This run uses the ASAP7 PDK with modified .lib files. The gates' delay, capacitance and power values were changed, so the results differ from those of the original ASAP7. The other PDK files (.lef, .gds, wire RC) are unchanged.

File: src/rtl/unmerge32_if.sv
// Stream-side and lane-side signals of the 32-way unmerge unit.
// UNMERGE32_FRAME_COUNT_EN adds the 16-bit frame_count output.
interface unmerge32_if #(
    parameter int DATA_W  = 32,
    parameter int DELAY_W = 32
);
    logic               running;
    logic               run;
    logic [DATA_W-1:0]  in0;
    logic [DELAY_W-1:0] delay0;
    logic [4:0]         lanes0;
    logic [DATA_W-1:0]  out0,  out1,  out2,  out3,  out4,  out5,  out6,  out7;
    logic [DATA_W-1:0]  out8,  out9,  out10, out11, out12, out13, out14, out15;
    logic [DATA_W-1:0]  out16, out17, out18, out19, out20, out21, out22, out23;
    logic [DATA_W-1:0]  out24, out25, out26, out27, out28, out29, out30, out31;
`ifdef UNMERGE32_FRAME_COUNT_EN
    logic [15:0]        frame_count;
`endif
    logic [1:0]         dbg_state;

    modport master (
        output running, run, in0, delay0, lanes0,
        input  out0,  out1,  out2,  out3,  out4,  out5,  out6,  out7,
        input  out8,  out9,  out10, out11, out12, out13, out14, out15,
        input  out16, out17, out18, out19, out20, out21, out22, out23,
        input  out24, out25, out26, out27, out28, out29, out30, out31,
`ifdef UNMERGE32_FRAME_COUNT_EN
        input  frame_count,
`endif
        input  dbg_state
    );

    modport slave (
        input  running, run, in0, delay0, lanes0,
        output out0,  out1,  out2,  out3,  out4,  out5,  out6,  out7,
        output out8,  out9,  out10, out11, out12, out13, out14, out15,
        output out16, out17, out18, out19, out20, out21, out22, out23,
        output out24, out25, out26, out27, out28, out29, out30, out31,
`ifdef UNMERGE32_FRAME_COUNT_EN
        output frame_count,
`endif
        output dbg_state
    );
endinterface

File: src/rtl/unmerge32.sv
// De-serializes a merged word stream into up to 32 lanes, committing whole frames at once.
// Optional frame counter enabled by defining UNMERGE32_FRAME_COUNT_EN.
module unmerge32 #(
    parameter int DELAY_W = 32,
    parameter int DATA_W  = 32
) (
    input logic         clk,
    input logic         rst,
    unmerge32_if.slave  bus
);
    typedef enum logic [1:0] {
        S_IDLE = 2'd0,
        S_WAIT = 2'd1,
        S_CAPT = 2'd2
    } state_t;

    state_t             state, state_nxt;
    logic [DELAY_W-1:0] delay;
    logic [4:0]         counter;
    logic [4:0]         lanes_q;
    logic [DATA_W-1:0]  shadow [32];
    logic [DATA_W-1:0]  out_q  [32];
    logic               commit;

    // The unit stays idle after reset until the first run pulse arms it.
    always_comb begin
        state_nxt = state;
        if (bus.run) begin
            state_nxt = (bus.delay0 != '0) ? S_WAIT : S_CAPT;
        end else if (bus.running && state == S_WAIT && delay <= DELAY_W'(1)) begin
            state_nxt = S_CAPT;
        end
    end

    assign commit = !bus.run && bus.running && state == S_CAPT && counter == lanes_q;

    always_ff @(posedge clk or negedge rst) begin
        if (!rst) begin
            state   <= S_IDLE;
            delay   <= '0;
            counter <= '0;
            lanes_q <= '0;
            for (int k = 0; k < 32; k++) begin
                shadow[k] <= '0;
                out_q[k]  <= '0;
            end
        end else begin
            state <= state_nxt;
            if (bus.run) begin
                delay   <= bus.delay0;
                lanes_q <= bus.lanes0;
                counter <= '0;
            end else if (bus.running) begin
                if (state == S_WAIT) begin
                    if (delay != '0) delay <= delay - DELAY_W'(1);
                end else if (state == S_CAPT) begin
                    if (counter < lanes_q) begin
                        shadow[counter] <= bus.in0;
                        counter         <= counter + 5'd1;
                    end else begin
                        // Final word bypasses the shadow so the commit lands on its capture edge.
                        for (int k = 0; k < 32; k++) begin
                            if (k < int'(lanes_q))       out_q[k] <= shadow[k];
                            else if (k == int'(lanes_q)) out_q[k] <= bus.in0;
                        end
                        counter <= '0;
                    end
                end
            end
        end
    end

`ifdef UNMERGE32_FRAME_COUNT_EN
    logic [15:0] frame_count_q;

    always_ff @(posedge clk or negedge rst) begin
        if (!rst)        frame_count_q <= '0;
        else if (bus.run) frame_count_q <= '0;
        else if (commit)  frame_count_q <= frame_count_q + 16'd1;
    end

    assign bus.frame_count = frame_count_q;
`else
    logic unused_commit;
    assign unused_commit = commit;
`endif

    assign bus.dbg_state = state;

    assign bus.out0  = out_q[0];  assign bus.out1  = out_q[1];  assign bus.out2  = out_q[2];  assign bus.out3  = out_q[3];
    assign bus.out4  = out_q[4];  assign bus.out5  = out_q[5];  assign bus.out6  = out_q[6];  assign bus.out7  = out_q[7];
    assign bus.out8  = out_q[8];  assign bus.out9  = out_q[9];  assign bus.out10 = out_q[10]; assign bus.out11 = out_q[11];
    assign bus.out12 = out_q[12]; assign bus.out13 = out_q[13]; assign bus.out14 = out_q[14]; assign bus.out15 = out_q[15];
    assign bus.out16 = out_q[16]; assign bus.out17 = out_q[17]; assign bus.out18 = out_q[18]; assign bus.out19 = out_q[19];
    assign bus.out20 = out_q[20]; assign bus.out21 = out_q[21]; assign bus.out22 = out_q[22]; assign bus.out23 = out_q[23];
    assign bus.out24 = out_q[24]; assign bus.out25 = out_q[25]; assign bus.out26 = out_q[26]; assign bus.out27 = out_q[27];
    assign bus.out28 = out_q[28]; assign bus.out29 = out_q[29]; assign bus.out30 = out_q[30]; assign bus.out31 = out_q[31];
endmodule

File: src/flat_wrapper.sv
// flat-port wrapper written by rule: the top's interface ports become plain ports
module unmerge32_flat 
#(
    parameter int DELAY_W = 32,
    parameter int DATA_W  = 32
)
  (clk, rst, bus_running, bus_run, bus_in0, bus_delay0, bus_lanes0, bus_out0, bus_out1, bus_out2, bus_out3, bus_out4, bus_out5, bus_out6, bus_out7, bus_out8, bus_out9, bus_out10, bus_out11, bus_out12, bus_out13, bus_out14, bus_out15, bus_out16, bus_out17, bus_out18, bus_out19, bus_out20, bus_out21, bus_out22, bus_out23, bus_out24, bus_out25, bus_out26, bus_out27, bus_out28, bus_out29, bus_out30, bus_out31, bus_dbg_state);
  unmerge32_if #(.DATA_W(DATA_W), .DELAY_W(DELAY_W)) bus_i ();
  input logic clk;
  input logic rst;
  input wire logic [$bits(bus_i.running)-1:0] bus_running;
  input wire logic [$bits(bus_i.run)-1:0] bus_run;
  input wire logic [$bits(bus_i.in0)-1:0] bus_in0;
  input wire logic [$bits(bus_i.delay0)-1:0] bus_delay0;
  input wire logic [$bits(bus_i.lanes0)-1:0] bus_lanes0;
  output wire logic [$bits(bus_i.out0)-1:0] bus_out0;
  output wire logic [$bits(bus_i.out1)-1:0] bus_out1;
  output wire logic [$bits(bus_i.out2)-1:0] bus_out2;
  output wire logic [$bits(bus_i.out3)-1:0] bus_out3;
  output wire logic [$bits(bus_i.out4)-1:0] bus_out4;
  output wire logic [$bits(bus_i.out5)-1:0] bus_out5;
  output wire logic [$bits(bus_i.out6)-1:0] bus_out6;
  output wire logic [$bits(bus_i.out7)-1:0] bus_out7;
  output wire logic [$bits(bus_i.out8)-1:0] bus_out8;
  output wire logic [$bits(bus_i.out9)-1:0] bus_out9;
  output wire logic [$bits(bus_i.out10)-1:0] bus_out10;
  output wire logic [$bits(bus_i.out11)-1:0] bus_out11;
  output wire logic [$bits(bus_i.out12)-1:0] bus_out12;
  output wire logic [$bits(bus_i.out13)-1:0] bus_out13;
  output wire logic [$bits(bus_i.out14)-1:0] bus_out14;
  output wire logic [$bits(bus_i.out15)-1:0] bus_out15;
  output wire logic [$bits(bus_i.out16)-1:0] bus_out16;
  output wire logic [$bits(bus_i.out17)-1:0] bus_out17;
  output wire logic [$bits(bus_i.out18)-1:0] bus_out18;
  output wire logic [$bits(bus_i.out19)-1:0] bus_out19;
  output wire logic [$bits(bus_i.out20)-1:0] bus_out20;
  output wire logic [$bits(bus_i.out21)-1:0] bus_out21;
  output wire logic [$bits(bus_i.out22)-1:0] bus_out22;
  output wire logic [$bits(bus_i.out23)-1:0] bus_out23;
  output wire logic [$bits(bus_i.out24)-1:0] bus_out24;
  output wire logic [$bits(bus_i.out25)-1:0] bus_out25;
  output wire logic [$bits(bus_i.out26)-1:0] bus_out26;
  output wire logic [$bits(bus_i.out27)-1:0] bus_out27;
  output wire logic [$bits(bus_i.out28)-1:0] bus_out28;
  output wire logic [$bits(bus_i.out29)-1:0] bus_out29;
  output wire logic [$bits(bus_i.out30)-1:0] bus_out30;
  output wire logic [$bits(bus_i.out31)-1:0] bus_out31;
  output wire logic [$bits(bus_i.dbg_state)-1:0] bus_dbg_state;
  assign bus_i.running = bus_running;
  assign bus_i.run = bus_run;
  assign bus_i.in0 = bus_in0;
  assign bus_i.delay0 = bus_delay0;
  assign bus_i.lanes0 = bus_lanes0;
  assign bus_out0 = bus_i.out0;
  assign bus_out1 = bus_i.out1;
  assign bus_out2 = bus_i.out2;
  assign bus_out3 = bus_i.out3;
  assign bus_out4 = bus_i.out4;
  assign bus_out5 = bus_i.out5;
  assign bus_out6 = bus_i.out6;
  assign bus_out7 = bus_i.out7;
  assign bus_out8 = bus_i.out8;
  assign bus_out9 = bus_i.out9;
  assign bus_out10 = bus_i.out10;
  assign bus_out11 = bus_i.out11;
  assign bus_out12 = bus_i.out12;
  assign bus_out13 = bus_i.out13;
  assign bus_out14 = bus_i.out14;
  assign bus_out15 = bus_i.out15;
  assign bus_out16 = bus_i.out16;
  assign bus_out17 = bus_i.out17;
  assign bus_out18 = bus_i.out18;
  assign bus_out19 = bus_i.out19;
  assign bus_out20 = bus_i.out20;
  assign bus_out21 = bus_i.out21;
  assign bus_out22 = bus_i.out22;
  assign bus_out23 = bus_i.out23;
  assign bus_out24 = bus_i.out24;
  assign bus_out25 = bus_i.out25;
  assign bus_out26 = bus_i.out26;
  assign bus_out27 = bus_i.out27;
  assign bus_out28 = bus_i.out28;
  assign bus_out29 = bus_i.out29;
  assign bus_out30 = bus_i.out30;
  assign bus_out31 = bus_i.out31;
  assign bus_dbg_state = bus_i.dbg_state;
  unmerge32 #(.DELAY_W(DELAY_W), .DATA_W(DATA_W)) u_core (.clk(clk), .rst(rst), .bus(bus_i));
endmodule
File: config.mk
export PLATFORM = asap7
export DESIGN_NAME = unmerge32_flat
export DESIGN_NICKNAME = d
export VERILOG_FILES = /design/src/rtl/unmerge32_if.sv /design/src/rtl/unmerge32.sv /design/src/flat_wrapper.sv
export SDC_FILE = /design/constraint.sdc
export NUM_CORES = 2
export LEC_CHECK = 0
export BC_NLDM_LIB_FILES = /design/modified/asap7sc7p5t_AO_RVT_FF_nldm_211120.lib /design/modified/asap7sc7p5t_INVBUF_RVT_FF_nldm_220122.lib /design/modified/asap7sc7p5t_OA_RVT_FF_nldm_211120.lib /design/modified/asap7sc7p5t_SIMPLE_RVT_FF_nldm_211120.lib /design/modified/asap7sc7p5t_SEQ_RVT_FF_nldm_220123.lib
export BUFFER_PORTS_ARGS = -buffer_cell BUFx2_ASAP7_75t_R
export CAP_MARGIN = 20
export CORE_ASPECT_RATIO = 1.75
export CORE_MARGIN = 0.75
export CORE_UTILIZATION = 45
export CORNER = BC
export CTS_CLUSTER_DIAMETER = 50
export DETAILED_ROUTE_END_ITERATION = 7
export PLACE_DENSITY = 0.64
export RECOVER_POWER = 100
export SYNTH_ARGS = -nofsm -noshare
export SYNTH_HDL_FRONTEND = slang
export SYNTH_SLANG_ARGS = --single-unit
File: constraint.sdc
# times in ps, capacitances in fF
create_clock -name clk -period 385 [get_ports clk]
set_input_delay 38.5 -clock clk [delete_from_list [all_inputs] [get_ports clk]]
set_output_delay 38.5 -clock clk [all_outputs]
set_load 1 [all_outputs]
File: asap7_excerpts/config.mk
# Excerpt of asap7/config.mk
# The design's config.mk overrides what is set with ?=.
export DONT_USE_CELLS          = *x1p*_ASAP7* *xp*_ASAP7*
export DONT_USE_CELLS          += SDF* ICG*
export PLACE_DENSITY ?= 0.60
export MIN_ROUTING_LAYER       ?= M2
export MIN_CLK_ROUTING_LAYER   ?= M4
export MAX_ROUTING_LAYER       ?= M7
File: asap7_excerpts/tech.lef
# Excerpt of asap7/lef/asap7_tech_1x_201209.lef
LAYER M2
  TYPE ROUTING ;
  DIRECTION HORIZONTAL ;
  WIDTH 0.018 ;
  PITCH 0.045 0.036 ;
END M2
LAYER M3
  TYPE ROUTING ;
  DIRECTION VERTICAL ;
  PITCH 0.036 ;
  WIDTH 0.018 ;
END M3
LAYER M4
  TYPE ROUTING ;
  DIRECTION HORIZONTAL ;
  PITCH 0.048 ;
  WIDTH 0.024 ;
END M4
LAYER M5
  TYPE ROUTING ;
  DIRECTION VERTICAL ;
  PITCH 0.048 ;
  WIDTH 0.024 ;
END M5
LAYER M6
  TYPE ROUTING ;
  DIRECTION HORIZONTAL ;
  PITCH 0.064 ;
  WIDTH 0.032 ;
END M6
LAYER M7
  TYPE ROUTING ;
  DIRECTION VERTICAL ;
  PITCH 0.064 ;
  WIDTH 0.032 ;
  TYPE ROUTING ;
  DIRECTION VERTICAL ;
END M7
# Excerpt of asap7/lef/asap7sc7p5t_28_R_1x_220121a.lef
SITE asap7sc7p5t
  CLASS CORE ;
  SIZE 0.054 BY 0.270 ;
END asap7sc7p5t
File: asap7_excerpts/setRC.tcl
# Excerpt of asap7/setRC.tcl
# Resistance in kohm and capacitance in fF, per um of wire. Final timing uses extracted values instead.
set_layer_rc -layer M2 -resistance 4.62311E-02 -capacitance 1.84542E-01
set_layer_rc -layer M3 -resistance 3.63251E-02 -capacitance 1.53955E-01
set_layer_rc -layer M4 -resistance 2.03083E-02 -capacitance 1.89434E-01
set_layer_rc -layer M5 -resistance 1.93005E-02 -capacitance 1.71593E-01
set_layer_rc -layer M6 -resistance 1.18619E-02 -capacitance 1.76146E-01
set_layer_rc -layer M7 -resistance 1.25311E-02 -capacitance 1.47030E-01
set_wire_rc -signal -resistance 3.23151E-02 -capacitance 1.73323E-01
set_wire_rc -clock -resistance 5.13971E-02 -capacitance 1.44549E-01
File: asap7_excerpts/modified/cells.lib
/* modified .lib: these are not the original PDK's values */
/* Excerpt of the modified library that the flow read. Cells: for some kinds of gate, the type with
   the most instances after synthesis. Some cells of the worst setup path after layout are included.
   Delay tables are given for some arcs of that path, cut to the rows and columns near its slews and
   loads. Where several tables fit an arc's edges, the slowest sets its delay; tables that set no
   delay on this path are left out. The other tables are samples, cut to their first index points.
   Units and nominal conditions, the same in each file, are given once. Everything else is left out.
   */
/* /design/modified/asap7sc7p5t_AO_RVT_FF_nldm_211120.lib (modified) */
library (asap7sc7p5t_AO_RVT_FF_nldm_211120) {
  delay_model : table_lookup;
  capacitive_load_unit (1,ff);
  leakage_power_unit : "1pW";
  time_unit : "1ps";
  voltage_unit : "1V";
  input_threshold_pct_fall : 50;
  input_threshold_pct_rise : 50;
  nom_voltage : 0.77;
  output_threshold_pct_fall : 50;
  output_threshold_pct_rise : 50;
  slew_lower_threshold_pct_fall : 10;
  slew_lower_threshold_pct_rise : 10;
  slew_upper_threshold_pct_fall : 90;
  slew_upper_threshold_pct_rise : 90;
  lu_table_template (delay_template_7x7_x1) {
    variable_1 : input_net_transition;
    variable_2 : total_output_net_capacitance;
  }
  cell (AO21x1_ASAP7_75t_R) {
    area : 0.08748;
    leakage_power () {
      value : 129.584;
    }
    pin (Y) {
      direction : output;
      function : "(A1 * A2) + (B)";
      timing () {
        related_pin : "A1";
        timing_sense : positive_unate;
        timing_type : combinational;
        cell_rise (delay_template_7x7_x1) {
          index_1 ("5, 10, 20");
          index_2 ("0.72, 1.44, 2.88");
          values ( \
            "10.2136, 12.0977, 15.4726", \
            "10.9408, 12.8281, 16.1984", \
            "12.1449, 14.0667, 17.4729" \
          );
        }
      }
    }
    pin (A1) {
      direction : input;
      capacitance : 0.452606;
    }
    pin (A2) {
      direction : input;
      capacitance : 0.462946;
    }
    pin (B) {
      direction : input;
      capacitance : 0.463158;
    }
  }
}
/* /design/modified/asap7sc7p5t_INVBUF_RVT_FF_nldm_220122.lib (modified) */
library (asap7sc7p5t_INVBUF_RVT_FF_nldm_211120) {
  lu_table_template (delay_template_7x7_x1) {
    variable_1 : input_net_transition;
    variable_2 : total_output_net_capacitance;
  }
  cell (BUFx2_ASAP7_75t_R) {
    area : 0.0729;
    leakage_power () {
      value : 120.9;
    }
    pin (Y) {
      direction : output;
      function : "A";
      timing () {
        related_pin : "A";
        timing_sense : positive_unate;
        timing_type : combinational;
        cell_fall (delay_template_7x7_x1) {
          index_1 ("40, 80");
          index_2 ("5.76, 11.52, 23.04, 46.08");
          values ( \
            "32.3914, 40.1484, 55.1149, 84.8305", \
            "40.0642, 48.036, 62.9629, 92.6315" \
          );
        }
      }
    }
    pin (A) {
      direction : input;
      capacitance : 0.467404;
    }
  }
  cell (INVx1_ASAP7_75t_R) {
    area : 0.04374;
    leakage_power () {
      value : 30.0069;
    }
    pin (Y) {
      direction : output;
      function : "!A";
      timing () {
        related_pin : "A";
        timing_sense : negative_unate;
        timing_type : combinational;
        cell_rise (delay_template_7x7_x1) {
          index_1 ("5, 10, 20");
          index_2 ("0.72, 1.44");
          values ( \
            "6.17767, 8.52665", \
            "7.93568, 10.5269", \
            "10.4236, 13.8655" \
          );
        }
      }
    }
    pin (A) {
      direction : input;
      capacitance : 0.567484;
    }
  }
}
/* /design/modified/asap7sc7p5t_OA_RVT_FF_nldm_211120.lib (modified) */
library (asap7sc7p5t_OA_RVT_FF_nldm_211120) {
  lu_table_template (delay_template_7x7_x1) {
    variable_1 : input_net_transition;
    variable_2 : total_output_net_capacitance;
  }
  power_lut_template (power_template_7x7_x1) {
    variable_1 : input_transition_time;
    variable_2 : total_output_net_capacitance;
  }
  cell (OA21x2_ASAP7_75t_R) {
    area : 0.10206;
    leakage_power () {
      value : 114.841;
    }
    pin (Y) {
      direction : output;
      function : "(A1 * B) + (A2 * B)";
      timing () {
        related_pin : "B";
        timing_sense : positive_unate;
        timing_type : combinational;
        when : "(A1 * !A2)";
        cell_rise (delay_template_7x7_x1) {
          index_1 ("20, 40");
          index_2 ("1.44, 2.88");
          values ( \
            "24.9897, 28.35", \
            "28.6612, 32.1091" \
          );
        }
      }
      internal_power () {
        related_pin : "B";
        when : "(!A1 * A2)";
        rise_power (power_template_7x7_x1) {
          index_1 ("5, 10, 20");
          index_2 ("1.44, 2.88");
          values ( \
            "0.152559, 0.159619", \
            "0.148413, 0.155005", \
            "0.145072, 0.149789" \
          );
        }
      }
    }
    pin (A1) {
      direction : input;
      capacitance : 0.562705;
    }
    pin (A2) {
      direction : input;
      capacitance : 0.590126;
    }
    pin (B) {
      direction : input;
      capacitance : 0.579052;
    }
  }
}
/* /design/modified/asap7sc7p5t_SIMPLE_RVT_FF_nldm_211120.lib (modified) */
library (asap7sc7p5t_SIMPLE_RVT_FF_nldm_250407) {
  lu_table_template (delay_template_7x7) {
    variable_1 : input_net_transition;
    variable_2 : total_output_net_capacitance;
  }
  power_lut_template (power_template_7x7) {
    variable_1 : input_transition_time;
    variable_2 : total_output_net_capacitance;
  }
  cell (AND3x1_ASAP7_75t_R) {
    area : 0.08748;
    cell_leakage_power : 70.9305;
    leakage_power () {
      value : 70.9305;
    }
    pin (Y) {
      direction : output;
      function : "(A * B * C)";
      timing () {
        related_pin : "A";
        timing_sense : positive_unate;
        timing_type : combinational;
        cell_rise (delay_template_7x7) {
          index_1 ("5, 10, 20");
          index_2 ("0.72, 1.44");
          values ( \
            "16.0344, 18.6404", \
            "17.3127, 19.9042", \
            "19.8466, 22.4517" \
          );
        }
      }
    }
    pin (A) {
      direction : input;
      capacitance : 0.679455;
    }
    pin (B) {
      direction : input;
      capacitance : 0.636945;
    }
    pin (C) {
      direction : input;
      capacitance : 0.671234;
    }
  }
  cell (NAND2x1_ASAP7_75t_R) {
    area : 0.08748;
    cell_leakage_power : 94.9296;
    leakage_power () {
      value : 94.9296;
    }
    pin (Y) {
      direction : output;
      function : "(!A) + (!B)";
      timing () {
        related_pin : "B";
        timing_sense : negative_unate;
        timing_type : combinational;
        cell_rise (delay_template_7x7) {
          index_1 ("20, 40, 80");
          index_2 ("0.72, 1.44");
          values ( \
            "12.1559, 15.5364", \
            "16.1289, 20.5579", \
            "22.082, 27.9137" \
          );
        }
      }
      internal_power () {
        related_pin : "B";
        rise_power (power_template_7x7) {
          index_1 ("5, 10, 20");
          index_2 ("0.72, 1.44");
          values ( \
            "0.191654, 0.20954", \
            "0.1748, 0.190318", \
            "0.168841, 0.178125" \
          );
        }
      }
    }
    pin (A) {
      direction : input;
      capacitance : 0.798445;
    }
    pin (B) {
      direction : input;
      capacitance : 0.799607;
    }
  }
  cell (NOR2x1_ASAP7_75t_R) {
    area : 0.08748;
    cell_leakage_power : 71.5617;
    leakage_power () {
      value : 71.5617;
    }
    pin (Y) {
      direction : output;
      function : "(!A * !B)";
      timing () {
        related_pin : "A";
        timing_sense : negative_unate;
        timing_type : combinational;
        cell_rise (delay_template_7x7) {
          index_1 ("5, 10");
          index_2 ("0.72, 1.44, 2.88");
          values ( \
            "7.82545, 10.0042, 14.2655", \
            "9.23107, 11.4793, 15.762" \
          );
        }
      }
    }
    pin (A) {
      direction : input;
      capacitance : 0.849763;
    }
    pin (B) {
      direction : input;
      capacitance : 0.861268;
    }
  }
  cell (OR5x1_ASAP7_75t_R) {
    area : 0.11664;
    cell_leakage_power : 50.8215;
    leakage_power () {
      value : 50.8215;
    }
    pin (Y) {
      direction : output;
      function : "(A) + (B) + (C) + (D) + (E)";
      timing () {
        related_pin : "C";
        timing_sense : positive_unate;
        timing_type : combinational;
        cell_fall (delay_template_7x7) {
          index_1 ("80, 160, 320");
          index_2 ("5.76, 11.52, 23.04");
          values ( \
            "63.9087, 80.4364, 110.604", \
            "73.565, 90.2542, 120.659", \
            "90.3283, 107.287, 137.92" \
          );
        }
      }
    }
    pin (A) {
      direction : input;
      capacitance : 0.476566;
    }
    pin (B) {
      direction : input;
      capacitance : 0.438882;
    }
    pin (C) {
      direction : input;
      capacitance : 0.437198;
    }
    pin (D) {
      direction : input;
      capacitance : 0.437539;
    }
    pin (E) {
      direction : input;
      capacitance : 0.471785;
    }
  }
  cell (TIEHIx1_ASAP7_75t_R) {
    area : 0.04374;
    cell_leakage_power : 0.812955;
    leakage_power () {
      value : 0.812955;
    }
    pin (H) {
      direction : output;
      function : "1";
    }
  }
  cell (XNOR2x2_ASAP7_75t_R) {
    area : 0.16038;
    cell_leakage_power : 168.258;
    leakage_power () {
      value : 168.258;
    }
    pin (Y) {
      direction : output;
      function : "(A * B) + (!A * !B)";
      timing () {
        related_pin : "A";
        timing_sense : non_unate;
        timing_type : combinational;
        cell_rise (delay_template_7x7) {
          index_1 ("5, 10, 20");
          index_2 ("1.44, 2.88, 5.76");
          values ( \
            "18.0397, 20.0123, 23.5539", \
            "19.0449, 21.0222, 24.5603", \
            "20.8042, 22.779, 26.3262" \
          );
        }
      }
    }
    pin (A) {
      direction : input;
      capacitance : 1.19046;
    }
    pin (B) {
      direction : input;
      capacitance : 1.11577;
    }
  }
}
/* /design/modified/asap7sc7p5t_SEQ_RVT_FF_nldm_220123.lib (modified) */
library (asap7sc7p5t_SEQ_RVT_FF_nldm_220123) {
  lu_table_template (delay_template_7x7) {
    variable_1 : input_net_transition;
    variable_2 : total_output_net_capacitance;
  }
  power_lut_template (passive_power_template_7x1) {
    variable_1 : input_transition_time;
  }
  cell (DFFASRHQNx1_ASAP7_75t_R) {
    area : 0.37908;
    leakage_power () {
      value : 263.126;
    }
    pin (QN) {
      direction : output;
      function : "IQN";
      timing () {
        related_pin : "CLK";
        timing_sense : non_unate;
        timing_type : rising_edge;
        cell_fall (delay_template_7x7) {
          index_1 ("10, 20");
          index_2 ("5.76, 11.52");
          values ( \
            "45.7607, 58.0335", \
            "47.9767, 60.2474" \
          );
        }
      }
    }
    pin (CLK) {
      direction : input;
      capacitance : 0.49812;
      internal_power () {
        when : "(!D * !RESETN * !SETN * !QN)";
        rise_power (passive_power_template_7x1) {
          index_1 ("5, 10");
          values ( \
            "0.237495, 0.234059" \
          );
        }
      }
    }
    pin (D) {
      direction : input;
      capacitance : 0.617195;
    }
    pin (RESETN) {
      direction : input;
      capacitance : 0.79488;
    }
    pin (SETN) {
      direction : input;
      capacitance : 1.15282;
    }
    ff (IQN,IQNN) {
      clear : "!SETN";
      clocked_on : "CLK";
      next_state : "!D";
      preset : "!RESETN";
    }
  }
}
# results with the modified .lib
# Use of the excerpt's cells after synthesis
# lib_cell count total_area_um2
set synth_cells_by_type {}
lappend synth_cells_by_type {NAND2x1 2104 184.058}
lappend synth_cells_by_type {DFFASRHQNx1 2060 780.905}
lappend synth_cells_by_type {OA21x2 1673 170.746}
lappend synth_cells_by_type {INVx1 1306 57.124}
lappend synth_cells_by_type {BUFx2 832 60.653}
lappend synth_cells_by_type {AO21x1 541 47.327}
lappend synth_cells_by_type {AND3x1 318 27.819}
lappend synth_cells_by_type {NOR2x1 183 16.009}
lappend synth_cells_by_type {OR5x1 23 2.683}
lappend synth_cells_by_type {XNOR2x2 22 3.528}
lappend synth_cells_by_type {TIEHIx1 1 0.044}
lappend synth_cells_by_type {{types not in the excerpt (22)} 1220 139.020}
lappend synth_cells_by_type {total 10283 1489.916}

# Worst setup path after layout, arc by arc
# With extracted wires. A load is pins plus wire; the timer also models wire resistance, so a delay can differ from the table's value at that load.
dict set report layout_launch {
  path_type {reg-to-reg}
  launch_clock_arrival_ps 106.0
}
# lib_cell arc edges input_wire_delay_ps input_transition_ps fanout load_fF cell_delay_ps
set layout_path_arcs {}
lappend layout_path_arcs {DFFASRHQNx1 {CLK -> QN} {rise -> fall} 0.0 16.2 10 7.66 50.5}
lappend layout_path_arcs {OA211x2 {A1 -> Y} {fall -> fall} 1.4 41.6 1 0.62 37.3}
lappend layout_path_arcs {OA22x2 {B1 -> Y} {fall -> fall} 0.0 12.0 2 2.15 28.6}
lappend layout_path_arcs {OA21x2 {A1 -> Y} {fall -> fall} 0.3 14.5 26 20.19 50.4}
lappend layout_path_arcs {OR5x1 {C -> Y} {fall -> fall} 13.0 88.3 7 10.04 75.2}
lappend layout_path_arcs {BUFx2 {A -> Y} {fall -> fall} 1.1 70.1 20 16.87 49.7}
lappend layout_path_arcs {NAND2x1 {B -> Y} {fall -> rise} 6.3 58.8 1 0.73 19.0}
lappend layout_path_arcs {OA21x2 {B -> Y} {rise -> rise} 0.1 20.7 1 0.69 23.3}
dict set report layout_path_end {
  arrival_time_ps 462.4
  required_ps 467.2
  slack_ps 4.8
}

# results with the modified .lib
==> qor.csv <==
stage,metric,value,unit
status,status,finished with violations,
status,violations,"max-capacitance violations, max-slew violations",
logic_synthesis,synth_cells,10300,
routing,viasPerCell,7.74,
critical_path,critical_path.top_delay_family,compound AO/OA/AOI/OAI gates,
logic_synthesis,avgSynthCellArea,0.145,um2
logic_synthesis,yosysWarnings,1,
cts,cts_tree,built,
grt,busiest_layer,M3,
grt,grtUsagem3,32.4,%
routing,ant_nets,0,
critical_path,path_common_cell,OA21x2,
timing,worstMarginPinSlew,424,ps
logic_synthesis,synth_area_leaders,"DFFASRHQNx1 (52%), NAND2x1 (12%), OA21x2 (11%)",
pwr,p_leak,1290,nW
critical_path,cp_cell_sequence,OA211x2 > OA22x2 > OA21x2 > OR5x1 > BUFx2 > NAND2x1 > OA21x2,
place,place_congestion,0.602,
critical_path,setup.worst_path.start_class,flip-flop,
timing,rsz0062_at_grt,no,
timing,period_share,98.8,%
timing,setup_viol,0,
grt,grt_pass1_vias,94500,
timing,fin_worst_skew,18.6,ps
die,core,0.00330,mm2
logic_synthesis,ys.flop_type,DFFASRHQNx1,
cts,cts_repair_resize_count,0,
die,rows,281,
cts,clk_latency,108,ps
routing,vias,109000,
die,start_util,45.2,%
worst_hold_path,hold_class,in2reg,
critical_path,cpMaxStageDelayCell,OR5x1,
place,dp_hpwl,32100,um
critical_path,cp_max_fo,26,
layout,nets,13400,
logic_synthesis,synth_common_cells,"NAND2x1 (2104), DFFASRHQNx1 (2060), OA21x2 (1673)",
timing,fin_crit,380,ps
routing,wirelength,44500,um
cts,clkSlewWorstSetupHoldPaths,16,ps
critical_path,cp-end-kind,flip-flop,
routing,firstDrtPassIters,4,
layout,drive_gt1_share,32.0,%
routing,wire_per_inst,3.16,um
critical_path,critPathMaxStageDelay,75,ps
timing,fin_hold_ws,13.9,ps
grt,grt_usage,14.8,%
routing,drt_iter0_drc,2879,
timing,finalHoldViolations,0,
logic_synthesis,async_flop_share,100,%
timing,fmax,2630,MHz
cts,cts_buffer_depth,3,
logic_synthesis,ys_types,33,
layout,fillCellCount,16700,
critical_path,path_buf_inv,1,
layout,seqCellArea,781,um2
grt,grt_pass1_wl,62800,um
logic_synthesis,yosys.cell_count.top_type,NAND2x1,
layout,multi_input_area,578,um2
logic_synthesis,synth_area,0.00149,mm2
layout,top_register,u_core.shadow,
timing,final.setup.tns,0,ps
critical_path,crit_required,467,ps
die,die-area,0.00349,mm2
logic_synthesis,synth_seq_cells,2060,
cts,cts-buffers-inserted,112,
pwr,p_per_area,8300,mW/mm2
cts,postCtsSetupRepairBufs,0,
cts,htreeDepth,3,
layout,largest_reg_flops,992,
die,die_height,77.6,um
critical_path,criticalPathCategory,reg2reg,
place,io_buffers,1098,
pwr,peakVddDrop,8120,uV
die,die_w,45.0,um
cts,cts.sinks,2060,
grt,grt_max_degree,91,
logic_synthesis,ys_seq_area_share,52.4,%
routing,drc_errors,0,
layout,areaGrowthSynthToFinish,16.0,%
timing,slew_headroom,-32.6,%
run,maxCapViolations,1,
grt,use_m4,4.78,%
die,io_pins,1099,
timing,maxSlewViolCount,303,
logic_synthesis,synth_top_area_share,52.4,%
critical_path,arrival,462,ps
layout,diodes,0,
grt,grt_use_m2,32.3,%
logic_synthesis,yosysTopAreaCell,DFFASRHQNx1,
grt,gr-total-overflow,0,
cts,cts-root-buf,BUFx16f,
==> per-layer routing <==
layer / routed length (um) / vias up
M7: 40 / -
M6: 18 / 4
M5: 1210 / 13
M4: 5870 / 858
M3: 23400 / 8308
M2: 14000 / 63200
M1: - / 36800
==> cell type report <==
type	count	area share (%)
Sequential cell	2060	45.2
Multi-Input combinational cell	5974	33.4
Timing Repair Buffer	1790	7.98
Tie cell	2060	5.21
Inverter	1308	3.31
Clock buffer	154	3.23
Tap cell	703	1.19
Clock inverter	58	0.454
==> power breakdown <==
| part | total, mW | switching, mW | internal [mW] |
|---|---|---|---|
| combinational | 2.31 | 1.45 | 0.860 |
| sequential | 5.44 | 0.313 | 5.13 |
| clock | 6.59 | 2.96 | 3.63 |
==> stage by stage <==
step                      area [um2]  power (mW)  std cells  setup WS, ps  utilization (%)
final                           1730        14.3      14100          4.81             52.4
after global routing            1730        14.7      14100          2.44             52.4
after CTS                       1730        14.4      14100          21.3             52.6
after detailed placement        1650        7.78      13600          33.2             50.1
after global placement          1650        7.76      13600          33.5             50.1
after floorplan                 1580        6.96      12300          97.5                -
==> final timing paths <==
| check | start | end | slack [ps] | cells past startpoint |
|---|---|---|---|---|
| worst max-delay path | u_core.counter[1] | u_core.bus.out25[3] | 5 | 7 |
| worst min-delay path | bus_in0[19] | u_core.shadow[883] | 14 | 2 |
| worst max register to register | u_core.counter[1] | u_core.bus.out25[3] | 5 | 7 |
| worst min register to register | u_core.bus.out4[12] | u_core.bus.out4[12] | 29 | 1 |
| max in group asynchronous | rst | u_core.bus.out14[5] | 109 | 7 |
| min in group asynchronous | rst | u_core.bus.out5[4] | 32 | 5 |
==> cell usage in the layout (no fill, tap or decap), types with 4 or more instances in the layout <==
cell / Yosys / layout
AND2x2: 122 / 122
AND3x1: 318 / 314
AND3x2: 0 / 4
AND4x1: 24 / 24
AND5x1: 14 / 14
AO21x1: 541 / 541
AOI21x1: 452 / 452
BUFx16f: 0 / 9
BUFx2: 832 / 1547
BUFx24: 0 / 111
BUFx3: 64 / 177
BUFx4: 0 / 15
BUFx6f: 11 / 85
CKINVDCx5p33: 0 / 4
CKINVDCx8: 0 / 4
DFFASRHQNx1: 2060 / 2060
INVx1: 1306 / 1307
INVx3: 0 / 25
INVx5: 0 / 13
INVx6: 0 / 5
INVx8: 0 / 5
NAND2x1: 2104 / 2103
NOR2x1: 183 / 174
NOR2x2: 0 / 9
OA211x2: 423 / 423
OA21x2: 1673 / 1673
OAI21x1: 5 / 5
OR2x2: 17 / 17
OR3x1: 17 / 17
OR4x1: 21 / 20
OR5x1: 23 / 18
OR5x2: 0 / 5
TIEHIx1: 1 / 2060
XNOR2x2: 22 / 22
XOR2x2: 4 / 4
==> repair_timing <==
item                                    in CTS  in global routing
endpoints found under the setup margin       0                  0
hold buffers                               266                  0
endpoints found under the hold margin      754                  0
==> logic make-up (layout without fill, tap and decap cells) <==
group                     Yosys count  count (layout)  synth area share, %
xor gates and xnor gates           26              26                0.280
other                               1            2060              0.00294
DFF                              2060            2060                 52.4
AOI/OAI and AO/OA                3104            3104                 21.6
and+or+nand+nor                  2844            2844                 16.8
buffers and inverters            2248            3310                 8.86
No activity file was read; power rests on OpenSTA's default activity.
